### src/rtl/sd_cmd_sched_if.sv
// Issue/response bus between the command scheduler and the CMD-line engine.
interface sd_cmd_sched_if;
    logic        cmd_valid_o;
    logic        cmd_ready_i;
    logic [5:0]  cmd_index_o;
    logic [31:0] cmd_arg_o;
    logic [1:0]  cmd_resp_type_o;
    logic        cmd_end_i;
    logic        cmd_done_i;
    logic        cmd_error_i;

    modport master (
        output cmd_valid_o, cmd_index_o, cmd_arg_o, cmd_resp_type_o,
        input  cmd_ready_i, cmd_end_i, cmd_done_i, cmd_error_i
    );

    modport slave (
        input  cmd_valid_o, cmd_index_o, cmd_arg_o, cmd_resp_type_o,
        output cmd_ready_i, cmd_end_i, cmd_done_i, cmd_error_i
    );
endinterface

### src/rtl/sd_cmd_sched.sv
// Arbitrates host commands and Auto CMD12 onto the CMD engine, enforces DAT
// inhibit, supervises responses with a watchdog and emits completion pulses.
module sd_cmd_sched #(
    parameter int unsigned TIMEOUT_CYCLES = 512
) (
    input  logic        sdclk_i,
    input  logic        rst_i,
    input  logic        host_req_i,
    input  logic [5:0]  host_index_i,
    input  logic [31:0] host_arg_i,
    input  logic [1:0]  host_resp_type_i,
    input  logic        host_data_present_i,
    input  logic [1:0]  host_cmd_type_i,
    output logic        host_reject_o,
    input  logic        auto_cmd12_issue_i,
    input  logic        dat_line_active_i,
    output logic        cmd_inhibit_o,
    output logic        dat_inhibit_o,
    sd_cmd_sched_if.master eng,
    output logic [1:0]  resp_type_o,
    output logic        data_present_o,
    output logic [1:0]  cmd_type_o,
    output logic        command_end_o,
    output logic        command_complete_o,
    output logic        auto_cmd12_complete_o,
    output logic        host_done_o,
    output logic        host_error_o,
    output logic        auto_error_o,
    output logic        watchdog_o
);
    localparam int unsigned CNT_W = $clog2(TIMEOUT_CYCLES + 1);
    localparam logic [CNT_W-1:0] WD_LAST = CNT_W'(TIMEOUT_CYCLES - 1);

    typedef enum logic [1:0] {S_IDLE, S_ISSUE, S_SENT, S_RESP} state_e;

    state_e            state_q, state_d;
    logic              owner_q, owner_d;
    logic              auto_pend_q, auto_pend_d;
    logic              slot_q, slot_d;
    logic              elig_q, elig_d;
    logic [5:0]        slot_idx_q, slot_idx_d;
    logic [31:0]       slot_arg_q, slot_arg_d;
    logic [1:0]        slot_resp_q, slot_resp_d;
    logic              slot_dp_q, slot_dp_d;
    logic [1:0]        slot_ct_q, slot_ct_d;
    logic [5:0]        cmd_idx_q, cmd_idx_d;
    logic [31:0]       cmd_arg_q, cmd_arg_d;
    logic [1:0]        cmd_resp_q, cmd_resp_d;
    logic [CNT_W-1:0]  wd_cnt_q, wd_cnt_d;
    logic              reject_q, reject_d;
    logic              ok_ev, err_ev;

    // Next state, slot bookkeeping and the combinational status pulses
    always_comb begin
        state_d               = state_q;
        owner_d               = owner_q;
        auto_pend_d           = auto_pend_q;
        slot_d                = slot_q;
        slot_idx_d            = slot_idx_q;
        slot_arg_d            = slot_arg_q;
        slot_resp_d           = slot_resp_q;
        slot_dp_d             = slot_dp_q;
        slot_ct_d             = slot_ct_q;
        cmd_idx_d             = cmd_idx_q;
        cmd_arg_d             = cmd_arg_q;
        cmd_resp_d            = cmd_resp_q;
        wd_cnt_d              = wd_cnt_q;
        reject_d              = host_req_i & slot_q;
        ok_ev                 = 1'b0;
        err_ev                = 1'b0;
        command_end_o         = 1'b0;
        command_complete_o    = 1'b0;
        auto_cmd12_complete_o = 1'b0;
        host_done_o           = 1'b0;
        host_error_o          = 1'b0;
        auto_error_o          = 1'b0;
        watchdog_o            = 1'b0;

        if (host_req_i && !slot_q) begin
            slot_d      = 1'b1;
            slot_idx_d  = host_index_i;
            slot_arg_d  = host_arg_i;
            slot_resp_d = host_resp_type_i;
            slot_dp_d   = host_data_present_i;
            slot_ct_d   = host_cmd_type_i;
        end

        case (state_q)
            S_IDLE: begin
                if (auto_pend_q) begin
                    auto_pend_d = 1'b0;
                    owner_d     = 1'b1;
                    cmd_idx_d   = 6'd12;
                    cmd_arg_d   = 32'd0;
                    cmd_resp_d  = 2'b11;
                    state_d     = S_ISSUE;
                end else if (elig_q) begin
                    owner_d    = 1'b0;
                    cmd_idx_d  = slot_idx_q;
                    cmd_arg_d  = slot_arg_q;
                    cmd_resp_d = slot_resp_q;
                    state_d    = S_ISSUE;
                end
            end
            S_ISSUE: begin
                if (eng.cmd_ready_i) state_d = S_SENT;
            end
            S_SENT: begin
                if (eng.cmd_end_i) begin
                    command_end_o = !owner_q;
                    if (cmd_resp_q == 2'b00) begin
                        ok_ev   = 1'b1;
                        state_d = S_IDLE;
                    end else begin
                        wd_cnt_d = '0;
                        state_d  = S_RESP;
                    end
                end
            end
            S_RESP: begin
                wd_cnt_d = wd_cnt_q + CNT_W'(1);
                if (eng.cmd_error_i) begin
                    err_ev = 1'b1;
                end else if (eng.cmd_done_i) begin
                    ok_ev = 1'b1;
                end else if (wd_cnt_q == WD_LAST) begin
                    watchdog_o = 1'b1;
                    err_ev     = 1'b1;
                end
                if (ok_ev || err_ev) state_d = S_IDLE;
            end
            default: state_d = S_IDLE;
        endcase

        if (ok_ev) begin
            if (owner_q) begin
                auto_cmd12_complete_o = 1'b1;
            end else begin
                command_complete_o = 1'b1;
                host_done_o        = 1'b1;
                slot_d             = 1'b0;
            end
        end
        if (err_ev) begin
            if (owner_q) begin
                auto_error_o = 1'b1;
            end else begin
                host_error_o = 1'b1;
                slot_d       = 1'b0;
            end
        end

        if (auto_cmd12_issue_i) auto_pend_d = 1'b1;

        // Eligibility is registered, so a DAT-line release is acted on one cycle later
        elig_d = slot_d & (!(slot_dp_d || slot_resp_d == 2'b11) || !dat_line_active_i
                           || slot_ct_d == 2'b11);
    end

    always_ff @(posedge sdclk_i) begin
        if (rst_i) begin
            state_q     <= S_IDLE;
            owner_q     <= 1'b0;
            auto_pend_q <= 1'b0;
            slot_q      <= 1'b0;
            elig_q      <= 1'b0;
            slot_idx_q  <= '0;
            slot_arg_q  <= '0;
            slot_resp_q <= '0;
            slot_dp_q   <= 1'b0;
            slot_ct_q   <= '0;
            cmd_idx_q   <= '0;
            cmd_arg_q   <= '0;
            cmd_resp_q  <= '0;
            wd_cnt_q    <= '0;
            reject_q    <= 1'b0;
        end else begin
            state_q     <= state_d;
            owner_q     <= owner_d;
            auto_pend_q <= auto_pend_d;
            slot_q      <= slot_d;
            elig_q      <= elig_d;
            slot_idx_q  <= slot_idx_d;
            slot_arg_q  <= slot_arg_d;
            slot_resp_q <= slot_resp_d;
            slot_dp_q   <= slot_dp_d;
            slot_ct_q   <= slot_ct_d;
            cmd_idx_q   <= cmd_idx_d;
            cmd_arg_q   <= cmd_arg_d;
            cmd_resp_q  <= cmd_resp_d;
            wd_cnt_q    <= wd_cnt_d;
            reject_q    <= reject_d;
        end
    end

    assign eng.cmd_valid_o     = (state_q == S_ISSUE);
    assign eng.cmd_index_o     = cmd_idx_q;
    assign eng.cmd_arg_o       = cmd_arg_q;
    assign eng.cmd_resp_type_o = cmd_resp_q;
    assign host_reject_o       = reject_q;
    assign cmd_inhibit_o       = slot_q;
    assign dat_inhibit_o       = dat_line_active_i | (slot_q & (slot_dp_q | (slot_resp_q == 2'b11)));
    assign resp_type_o         = slot_resp_q;
    assign data_present_o      = slot_dp_q;
    assign cmd_type_o          = slot_ct_q;
endmodule
### src/flat_wrapper.sv
// flat-port wrapper written by rule: the top's interface ports become plain ports
module sd_cmd_sched_flat 
#(
    parameter int unsigned TIMEOUT_CYCLES = 512
)
  (sdclk_i, rst_i, host_req_i, host_index_i, host_arg_i, host_resp_type_i, host_data_present_i, host_cmd_type_i, host_reject_o, auto_cmd12_issue_i, dat_line_active_i, cmd_inhibit_o, dat_inhibit_o, resp_type_o, data_present_o, cmd_type_o, command_end_o, command_complete_o, auto_cmd12_complete_o, host_done_o, host_error_o, auto_error_o, watchdog_o, eng_cmd_valid_o, eng_cmd_index_o, eng_cmd_arg_o, eng_cmd_resp_type_o, eng_cmd_ready_i, eng_cmd_end_i, eng_cmd_done_i, eng_cmd_error_i);
  sd_cmd_sched_if eng_i ();
  input  logic sdclk_i;
  input  logic rst_i;
  input  logic host_req_i;
  input  logic [5:0] host_index_i;
  input  logic [31:0] host_arg_i;
  input  logic [1:0] host_resp_type_i;
  input  logic host_data_present_i;
  input  logic [1:0] host_cmd_type_i;
  output logic host_reject_o;
  input  logic auto_cmd12_issue_i;
  input  logic dat_line_active_i;
  output logic cmd_inhibit_o;
  output logic dat_inhibit_o;
  output logic [1:0] resp_type_o;
  output logic data_present_o;
  output logic [1:0] cmd_type_o;
  output logic command_end_o;
  output logic command_complete_o;
  output logic auto_cmd12_complete_o;
  output logic host_done_o;
  output logic host_error_o;
  output logic auto_error_o;
  output logic watchdog_o;
  output wire logic [$bits(eng_i.cmd_valid_o)-1:0] eng_cmd_valid_o;
  output wire logic [$bits(eng_i.cmd_index_o)-1:0] eng_cmd_index_o;
  output wire logic [$bits(eng_i.cmd_arg_o)-1:0] eng_cmd_arg_o;
  output wire logic [$bits(eng_i.cmd_resp_type_o)-1:0] eng_cmd_resp_type_o;
  input wire logic [$bits(eng_i.cmd_ready_i)-1:0] eng_cmd_ready_i;
  input wire logic [$bits(eng_i.cmd_end_i)-1:0] eng_cmd_end_i;
  input wire logic [$bits(eng_i.cmd_done_i)-1:0] eng_cmd_done_i;
  input wire logic [$bits(eng_i.cmd_error_i)-1:0] eng_cmd_error_i;
  assign eng_cmd_valid_o = eng_i.cmd_valid_o;
  assign eng_cmd_index_o = eng_i.cmd_index_o;
  assign eng_cmd_arg_o = eng_i.cmd_arg_o;
  assign eng_cmd_resp_type_o = eng_i.cmd_resp_type_o;
  assign eng_i.cmd_ready_i = eng_cmd_ready_i;
  assign eng_i.cmd_end_i = eng_cmd_end_i;
  assign eng_i.cmd_done_i = eng_cmd_done_i;
  assign eng_i.cmd_error_i = eng_cmd_error_i;
  sd_cmd_sched #(.TIMEOUT_CYCLES(TIMEOUT_CYCLES)) u_core (.sdclk_i(sdclk_i), .rst_i(rst_i), .host_req_i(host_req_i), .host_index_i(host_index_i), .host_arg_i(host_arg_i), .host_resp_type_i(host_resp_type_i), .host_data_present_i(host_data_present_i), .host_cmd_type_i(host_cmd_type_i), .host_reject_o(host_reject_o), .auto_cmd12_issue_i(auto_cmd12_issue_i), .dat_line_active_i(dat_line_active_i), .cmd_inhibit_o(cmd_inhibit_o), .dat_inhibit_o(dat_inhibit_o), .eng(eng_i), .resp_type_o(resp_type_o), .data_present_o(data_present_o), .cmd_type_o(cmd_type_o), .command_end_o(command_end_o), .command_complete_o(command_complete_o), .auto_cmd12_complete_o(auto_cmd12_complete_o), .host_done_o(host_done_o), .host_error_o(host_error_o), .auto_error_o(auto_error_o), .watchdog_o(watchdog_o));
endmodule
### config.mk
export PLATFORM = ihp-sg13g2
export DESIGN_NAME = sd_cmd_sched_flat
export DESIGN_NICKNAME = d
export VERILOG_FILES = /design/src/rtl/sd_cmd_sched_if.sv /design/src/rtl/sd_cmd_sched.sv /design/src/flat_wrapper.sv
export SDC_FILE = /design/constraint.sdc
export NUM_CORES = 1
export LEC_CHECK = 0
export BUFFER_PORTS_ARGS = -buffer_cell sg13g2_buf_4
export CORE_MARGIN = 22
export CORE_UTILIZATION = 34
export CTS_CLUSTER_SIZE = 7
export DETAILED_ROUTE_END_ITERATION = 8
export PLACE_DENSITY = 0.65
export SKIP_CTS_REPAIR_TIMING = 1
export SYNTH_ARGS = -nofsm -noshare
export SYNTH_HDL_FRONTEND = slang
export SYNTH_SLANG_ARGS = --single-unit
### constraint.sdc
create_clock -name sdclk_i -period 2.84 [get_ports sdclk_i]
set_clock_uncertainty 0.2 [all_clocks]
set_input_delay 0.852 -clock sdclk_i [delete_from_list [all_inputs] [get_ports sdclk_i]]
set_output_delay 0.852 -clock sdclk_i [all_outputs]
set_load 0.05 [all_outputs]
Yosys cells after proc, flatten, opt, wreduce, memory -nomap -nowiden:

Cells that the tools add are included.

* mux-type cells: 49
* $lt $le $gt $ge: 0
* multipliers: 0
* shifts and indexed selects: 0
* bitwise gates (word level): 5
* add/sub/neg operators: 1
* equal/unequal tests: 12
* reductions and logical operators: 17
* divide/modulo/power cells: 0

Operators with widths (count)
* two-way mux 32 bit: 2
* two-way mux 1 bit: 30
* two-way mux 10 bit: 2
* two-way mux 2 bit: 10
* case mux 10 bit (2 select lines): 1
* two-way mux 6 bit: 2
* adder 10 x 1 -> 10 bit (second input constant): 1
* == test 10 x 9 -> 1 bit (second input constant): 1
* == test 2 bit (second input constant): 5
* case mux 2 bit (4 select lines): 1
* nonzero test 2 bit: 3
* zero test 1 bit: 4
* zero test 2 bit: 2
* logical OR 1 bit: 4
* inequality test 2 x 1 -> 1 bit (second input constant): 2
* inequality test 2 bit (second input constant): 2
* AND reduction 4 bit: 1
* AND 1 bit: 3
* inequality test 3 x 1 -> 1 bit (second input constant): 1
* AND reduction 3 bit: 1
* == test 2 x 1 -> 1 bit (second input constant): 1
* bitwise OR 1 bit: 2
* case mux 1 bit (2 select lines): 1
* AND reduction 2 bit: 1
* logical AND 1 bit: 1

* ROM bits: 0
* bits in writable memories: 0
* register bits: 100
* bits in latches: 0
* logic and storage cells: 99
* output and inout port bits: 56
* memories kept: 0

Depth between registers and ports, before layout:

Gate-level depths: netlist (run 1).

* depth in word-level cells: 9
* gate-level depth with buffers: 7
* depth with buffers taken out: 4

Worst setup path after synthesis (run 1):

OpenSTA, ideal clock, no wires.

* path type: input -> output
* start point: input port eng_cmd_error_i
* end point: output port host_done_o
* data required time: 1788 ps
* buffers on the path: 1
* slack: 110 ps
* data arrival time: 1678 ps
* cell stages on the path: 4
* path through: inv_1 -> nand3_1 -> a21oi_1 -> buf_1

* word-level cells in the longest chain between the ends: 4

RTL lines
* start: declaration: RTL line flat_wrapper.sv:38 `input wire logic [$bits(eng_i.cmd_error_i)-1:0] eng_cmd_error_i;`
* two-way mux 1 bit: RTL line sd_cmd_sched.sv:122 `if (eng.cmd_error_i) begin`
* two-way mux 1 bit: RTL line sd_cmd_sched.sv:88 `case (state_q)`
* case mux 1 bit (2 select lines): RTL line sd_cmd_sched.sv:88
* two-way mux 1 bit
* end: declaration: RTL line flat_wrapper.sv:27 `output logic host_done_o;`

No other way between the ends. The select of a mux whose other input is x is not followed.

Worst setup path after layout (run 1):

* start point: input port eng_cmd_error_i
* end point: output port command_complete_o

* word-level cells in the longest chain between the ends: 4

RTL lines
* two-way mux 1 bit: RTL line sd_cmd_sched.sv:122
* two-way mux 1 bit: RTL line sd_cmd_sched.sv:88
* case mux 1 bit (2 select lines): RTL line sd_cmd_sched.sv:88
* two-way mux 1 bit: RTL line sd_cmd_sched.sv:135 `if (ok_ev) begin`
* end: declaration: RTL line flat_wrapper.sv:25 `output logic command_complete_o;`

No other way between the ends. The select of a mux whose other input is x is not followed.

==> flow_summary.ini, run 1 <==
[routing]
wl_per_cell_um = 23.4
dr_total_vias = 3925
route.detailed.drc = 0
drtIter0Drc = 216
ant_nets = 0
wl_um = 17700
drt-pass1-iter-count = 4
viasPerCell = 5.21

[setup_path]
crit_start = eng_cmd_error_i
critPathMaxFanout = 4
cp-end-kind = primary output
cp_data_required_time_ns = 1.79
reg2reg_from = u_core.state_q[1]$_SDFFE_PP0P_
worstPathArrival_ns = 1.47
cpMostUsedCell = buf_4
critPathMaxStageDelay_ns = 0.20
cp_slowest_cell = a21oi_1
crit_chain = buf_4 -> inv_1 -> nand3_1 -> a21oi_1 -> buf_4
start_kind = input port
path_class = in -> out

[synth]
yosysUniqueCellTypes = 29
ys_ff_latch = 100
synthFlopType = dfrbpq_1
yosysWarnings = 1
ys_top_cells_by_area = dfrbpq_1, nand2_1, a21oi_1
netlist_instances = 512
yosysSeqAreaShare_pct = 57.0
syn_avg_cell_area_um2 = 16.8
synth_top_cell_area_share_pct = 57.0
synth_area_um2 = 8600
yosys.area.top_type = dfrbpq_1

[global_routing]
first_global_vias = 4199
antenna_found_initial = 0
grt-ovfl-total = 0
grtUsageTotal_pct = 5.92
grt_pass1_wl_um = 28100
grt_max_degree = 17

[timing]
period_share_pct = 88.9
finalHoldViolCount = 0
max_clock_freq_mhz = 396
maxSlewViolCount = 0
fin_tns_setup_ns = 0
worstMarginPinSlew_ns = 0.336
min_period_ns = 2.53
setup_violations = 0
drv_fanout = 1
rsz0062_at_grt = false
fin_ws_ns = 0.315
relSlewSlack_pct = 86.6

[pwr]
ir_drop_v = 0.00495
powerDensity_nw_per_um2 = 347
p_leak_nw = 881

[finish]
fin_area_um2 = 11600
fillers = 1464
antenna_cells = 0
synthToLayoutAreaGrowth_pct = 35.1
nets = 796
layoutNonFillerInstCount = 754
drive_gt1_share_pct = 16.7

[clocking]
htree_num_levels = 4
cts_tree = built
cts-root-buf = buf_8
clock_sinks = 100
clk_path_buf_depth = 2
clock_latency_ns = 0.30
cts_made_buffers = 17
cts.clk_slew.worst_paths_ns = 0.03

[die]
chipHeight_um = 203
num_tap_cells = 0
row_count = 41
start_util_pct = 34.9
pin_count = 108
core_area_um2 = 24600
die_area_um2 = 41200
die_w_um = 203

[worst_hold_path]
hp-start = u_core.slot_arg_q[31]$_SDFFE_PP0P_
hp-class = reg -> reg

[place]
dp.cells = 725
dpl_cell_area_um2 = 10800
routabilityCongestion = 0.537
io_buffers = 107
place_hpwl_um = 14600
dp_worst_setup_slack_ns = 0.315

[status]
status = finished, violations left
violations = max-fanout violations

[flow_run]
maxCapViolCount = 0
layout make-up:
class | count | area [um^2] | area share (%)
clock buffers | 17 | 749 | 6.45
flip-flops and latches | 100 | 4900 | 42.2
inverters | 11 | 59.9 | 0.515
repair buffers | 159 | 1930 | 16.6
tie cells | 100 | 726 | 6.25
multi-input cells | 355 | 3190 | 27.4
clock inverters | 12 | 65.3 | 0.562
worst max-delay path, delay by kind of cell:
family | cells | cell delay [ns]
AOI/OAI and AO/OA | 1 | 0.20
and+or+nand+nor | 1 | 0.12
buffers and inverters | 3 | 0.30
layout by cell type (no fill, tap or decap), drive strengths merged:
master | netlist | routed
nand3b | 40 | 40
nor3 | 11 | 11
o21ai | 10 | 10
nand3 | 7 | 7
nand4 | 5 | 5
nor4 | 2 | 2
a22oi | 1 | 1
nor2 | 18 | 18
nand2b | 4 | 4
dfrbpq | 100 | 100
and3 | 3 | 3
a221oi | 3 | 3
or2 | 1 | 1
and2 | 2 | 2
and4 | 1 | 1
buf | 45 | 176
or3 | 2 | 2
tiehi | 1 | 100
a21o | 4 | 4
nand2 | 134 | 134
nor2b | 4 | 4
inv | 11 | 23
a21oi | 100 | 100
or4 | 1 | 1
mux2 | 2 | 2
cell usage after synthesis, types with 5 or more instances:
master    instances
buf_8             5
nand3b_1         40
a21oi_1         100
nand3_1           7
nand4_1           5
nand2_1         133
buf_1            29
dfrbpq_1        100
inv_1            11
nor2_1           18
o21ai_1          10
buf_2             7
nor3_1           11
metal layers:
| metal | vias up | wire length (um) | share of wire [%] | track usage, % |
|---|---|---|---|---|
| Metal1 | 2176 | - | - | - |
| Metal2 | 1688 | 9720 | 55 | 15.2 |
| Metal3 | 61 | 7560 | 43 | 9.11 |
| Metal5 | - | 0 | 0 | 0 |
| Metal4 | 0 | 398 | 2.3 | 0.0855 |
state kept, by name (all words and copies together), names as in the netlist, 2 cells and up:
signal,flops
u_core.eng.cmd_arg_o,32
u_core.slot_arg_q,32
u_core.wd_cnt_q,10
u_core.eng.cmd_index_o,6
u_core.slot_idx_q,6
u_core.cmd_type_o,2
u_core.eng.cmd_resp_type_o,2
u_core.resp_type_o,2
u_core.state_q,2
cells by family (layout without fill, tap and decap cells):
group / count (synthesis) / count (layout) / share of synthesized area, %
flops: 100 / 100 / 57.0
other cells: 1 / 100 / 0.0844
buf+inv: 56 / 199 / 5.93
simple gates: 235 / 235 / 23.8
compound gates: 118 / 118 / 12.8
mux: 2 / 2 / 0.422
final timing paths:
check,to,slack (ns),depth (start not counted)
min reg2reg,u_core.slot_arg_q[31]$_SDFFE_PP0P_,0.1,2
max reg2reg,u_core.eng.cmd_arg_o[5]$_SDFFE_PP0P_,1.17,6
min,u_core.slot_arg_q[31]$_SDFFE_PP0P_,0.1,2
max,command_complete_o,0.31,5
metrics by stage:
stage | power [mW] | util, % | hold slack, ns
finish | 4.03 | 47.2 | 0.0953
global route | 4.18 | 47.2 | 0.109
CTS | 4.06 | 47.2 | 0.0983
detailed placement | 2.77 | 43.9 | 0.0899
global placement | 2.76 | 43.9 | 0.0869
floorplan | 2.58 | - | 0.0778
power breakdown:
group	switching, mW	internal [mW]
sequential	0.0533	2.05
combinational	0.410	0.228
clock	0.425	0.856
total	0.888	3.14
Note: power is estimated with default switching activity, not from simulation.
==> run 2, diff against run 1 <==
RECOVER_POWER = 25   (was unset)
==> run 2 against run 1 <==
Compared with the run above:
- the flow still finishes with violations (max-fanout violations)
- first-iteration DRC count rose by 0.46%
- hold slack barely moved
- sequential power barely moved
- critical path depth did not move
- design area fell by 0.20%
- largest power group unchanged
- clock-buffer cell count did not move
- highest routed layer is now Metal5
- cell count did not move
- critical path type unchanged
- die area did not move
- register-to-register slack barely moved
==> flow_summary.ini, run 2 (synthesis results as in run 1) <==
[status]
status = finished, violations left
violations = max-fanout violations

[routing]
route.detailed.drc = 0
drt-pass1-iter-count = 4
wl_per_cell_um = 23.4
dr_total_vias = 3922
wl_metal4_um = 306
wl_um = 17600
wl_metal2_um = 9800
wl_metal3_um = 7500
viasPerCell = 5.20
ant_nets = 0
drtIter0Drc = 217

[setup_path]
cp_data_required_time_ns = 1.79
path_class = in -> out
cp-end-kind = primary output
critPathMaxFanout = 4
worstPathArrival_ns = 1.47
start_kind = input port

[clocking]
clock_latency_ns = 0.30
cts.clk_slew.worst_paths_ns = 0.03
cts-root-buf = buf_8
cts_made_buffers = 17
htree_num_levels = 4
clock_sinks = 100
clk_path_buf_depth = 2
cts_tree = built

[timing]
min_period_ns = 2.52
finalHoldViolCount = 0
period_share_pct = 88.8
relSlewSlack_pct = 86.6
fin_tns_setup_ns = 0
setup_violations = 0
maxSlewViolCount = 0
max_clock_freq_mhz = 397
drv_fanout = 1
rsz0062_at_grt = false
worstMarginPinSlew_ns = 0.336

[die]
core_area_um2 = 24600
chipHeight_um = 203
num_tap_cells = 0
row_count = 41
pin_count = 108
die_area_um2 = 41200
die_w_um = 203
start_util_pct = 34.9

[finish]
fillers = 1466
synthToLayoutAreaGrowth_pct = 34.8
layoutNonFillerInstCount = 754
nets = 796
final_common_cell = nand2_1
layout.cells.most_common_list = nand2_1, buf_4, a21oi_1, dfrbpq_1, tiehi
drive_gt1_share_pct = 16.2
antenna_cells = 0
postLayoutCoreUtil_pct = 47.1

[global_routing]
antenna_found_initial = 0
grtUsageTotal_pct = 5.92
grt_pass1_wl_um = 28100
grt-ovfl-total = 0
first_global_vias = 4199
grt_max_degree = 17

[place]
place_hpwl_um = 14600
dp.cells = 725
io_buffers = 107
routabilityCongestion = 0.537

[flow_run]
maxCapViolCount = 0

[pwr]
ir_drop_v = 0.00494
powerDensity_nw_per_um2 = 347
p_leak_nw = 882

[worst_hold_path]
hp-class = reg -> reg
-- run 2: worst max-delay path, stage by stage --
cell     delay, ns
buf_4         0.06
inv_1         0.05
nand3_1       0.12
a21oi_1       0.20
buf_4         0.19
-- run 2: per-layer routing --
layer   vias up  part of all wire [%]  global-route usage, %
Metal3       56                    42                   9.11
Metal1     2176                     -                      -
Metal4        4                   1.7                 0.0855
Metal5        -                  0.22                      0
Metal2     1686                    56                   15.2
-- run 2: through the flow --
step	hold WS, ns	worst slack, ns	total power, mW	cell area [um^2]
global placement	0.0869	0.367	2.76	10800
CTS	0.0983	0.312	4.06	11600
finish	0.0951	0.318	4.03	11600
global route	0.109	0.225	4.18	11600
detailed placement	0.0899	0.315	2.77	10800
floorplan	0.0778	0.110	2.58	9320
-- run 2: layout make-up --
type / count / area (um^2) / area share [%]
Clock buffer: 17 / 749 / 6.46
Sequential cell: 100 / 4900 / 42.3
Tie cell: 100 / 726 / 6.26
Inverter: 11 / 59.9 / 0.516
Multi-Input combinational cell: 355 / 3190 / 27.5
Timing Repair Buffer: 159 / 1910 / 16.5
Clock inverter: 12 / 65.3 / 0.563
-- run 2: worst paths after layout --
check	to	start	slack, ns	cells after the start
setup reg to reg	u_core.eng.cmd_arg_o[16]$_SDFFE_PP0P_	u_core.state_q[1]$_SDFFE_PP0P_	1.17	6
hold reg to reg	u_core.slot_arg_q[31]$_SDFFE_PP0P_	u_core.slot_arg_q[31]$_SDFFE_PP0P_	0.1	2
setup / recovery	command_complete_o	eng_cmd_error_i	0.32	5
hold / removal	u_core.slot_arg_q[31]$_SDFFE_PP0P_	u_core.slot_arg_q[31]$_SDFFE_PP0P_	0.1	2
-- run 2: report_power, final --
part           switching [mW]  internal (mW)
Clock                   0.426          0.856
Sequential             0.0529           2.05
Combinational           0.411          0.226
Total                   0.889           3.14
==> run 3, diff against run 2 <==
CORE_MARGIN = unset   (was 22)
==> run 3 against run 2 <==
Compared with the run above:
- the run still ends with max-fanout violations unresolved
- non-clock buffer count is 1 higher
- first-iteration DRC count is 16% lower
- critical path type unchanged
- sequential share of layout area is 0.26 points higher
- hold slack worse by 0.0057 ns
- sequential power hardly changed
- largest cell class unchanged
- maximum frequency is 2.9% lower
- register-to-register slack worse by 0.22 ns
- wire length is 0.74% lower
==> flow_summary.ini, run 3 (synthesis results as in run 1) <==
[timing]
min_period_ns = 2.60
fin_ws_ns = 0.243
maxSlewViolCount = 0
worstMarginPinSlew_ns = 0.381
fin_tns_setup_ns = 0
drv_fanout = 1
setup_violations = 0
finalHoldViolCount = 0
period_share_pct = 91.4
relSlewSlack_pct = 84.8
whs_ns = 0.0895
rsz0062_at_grt = false
max_clock_freq_mhz = 385

[place]
dp.cells = 726
dpl_cell_area_um2 = 10800
io_buffers = 107
dp_worst_setup_slack_ns = 0.326
routabilityCongestion = 0.519
place_hpwl_um = 14400

[setup_path]
rr_worst_depth = 7
path_buf_inv = 2
critical-path-top-delay-family = buffers and inverters
critPathMaxFanout = 4
cp_data_required_time_ns = 1.79
cp_slowest_cell = a21oi_1
crit_chain = dlygate4sd2_1 -> nand3_1 -> a21oi_1 -> buf_4
path_class = in -> out
worstPathArrival_ns = 1.55
critical_path_depth = 4
cp-end-kind = primary output
critPathMaxStageDelay_ns = 0.20
start_kind = input port

[routing]
drtIter0Drc = 183
viasPerCell = 5.30
wl_metal4_um = 165
dr_total_vias = 4000
route.detailed.drc = 0
wl_metal2_um = 9920
wl_metal3_um = 7420
wl_per_cell_um = 23.2
ant_nets = 0
drt-pass1-iter-count = 4
wl_um = 17500

[die]
die_area_um2 = 37700
num_tap_cells = 0
core_area_um2 = 24500
die_w_um = 194
chipHeight_um = 194
start_util_pct = 35.0
row_count = 41
pin_count = 108

[clocking]
clock_latency_ns = 0.30
htree_num_levels = 4
cts-root-buf = buf_8
clk_path_buf_depth = 2
cts.clk_slew.worst_paths_ns = 0.03
cts_made_buffers = 17
clock_sinks = 100
cts_tree = built

[global_routing]
grt_max_degree = 17
grtUsageTotal_pct = 6.52
grt-ovfl-total = 0
antenna_found_initial = 0
grt_pass1_wl_um = 28000
first_global_vias = 4362

[status]
status = finished, violations left
violations = max-fanout violations

[finish]
final_common_cell = nand2_1
nets = 797
drive_gt1_share_pct = 14.7
layoutNonFillerInstCount = 755
layout.cells.most_common_list = nand2_1, a21oi_1, dfrbpq_1, tiehi, buf_4
antenna_cells = 0
fin_area_um2 = 11500
fillers = 1484
synthToLayoutAreaGrowth_pct = 34.0
postLayoutCoreUtil_pct = 46.9

[pwr]
p_leak_nw = 872
ir_drop_v = 0.00303
powerDensity_nw_per_um2 = 349
power_mw = 4.02

[flow_run]
maxCapViolCount = 0

[worst_hold_path]
whs_path_depth = 2
hp-class = reg -> reg
## run 3: cell types whose count changed in the layout (fill, tap and decap cells not counted)
| cell | before | now |
|---|---|---|
| buf_1 | 55 | 66 |
| dlygate4sd2_1 | 0 | 1 |
| buf_2 | 0 | 1 |
| buf_4 | 104 | 92 |
## run 3: metal layers
layer   GRT usage, %  part of all wire, %
Metal3          10.3                   42
Metal5             0                    0
Metal2          16.4                   57
Metal4             0                 0.94
## run 3: tightest hold or removal path, cell delays in order (launching register included)
cell	delay, ns
dfrbpq_1	0.17
nand2_1	0.03
a21oi_1	0.05
## run 3: final timing paths
check,to,from,slack (ns)
worst min-delay path,u_core.eng.cmd_arg_o[10]$_SDFFE_PP0P_,u_core.eng.cmd_arg_o[10]$_SDFFE_PP0P_,0.09
worst min register to register,u_core.eng.cmd_arg_o[10]$_SDFFE_PP0P_,u_core.eng.cmd_arg_o[10]$_SDFFE_PP0P_,0.09
worst max-delay path,host_done_o,eng_cmd_end_i,0.24
worst max register to register,u_core.eng.cmd_arg_o[31]$_SDFFE_PP0P_,u_core.state_q[1]$_SDFFE_PP0P_,0.95
## run 3: cell type report
type                            instances  area [um^2]  area share [%]
Sequential cell                       100         4900            42.5
Inverter                               11         59.9           0.520
Clock inverter                         12         65.3           0.567
Timing Repair Buffer                  160         1840            16.0
Clock buffer                           17          749            6.50
Tie cell                              100          726            6.30
Multi-Input combinational cell        355         3190            27.6
## run 3: report_power, final
group          internal (mW)  switching [mW]
Combinational          0.224           0.412
Clock                  0.856           0.417
Sequential              2.05          0.0545
Total                   3.13           0.883
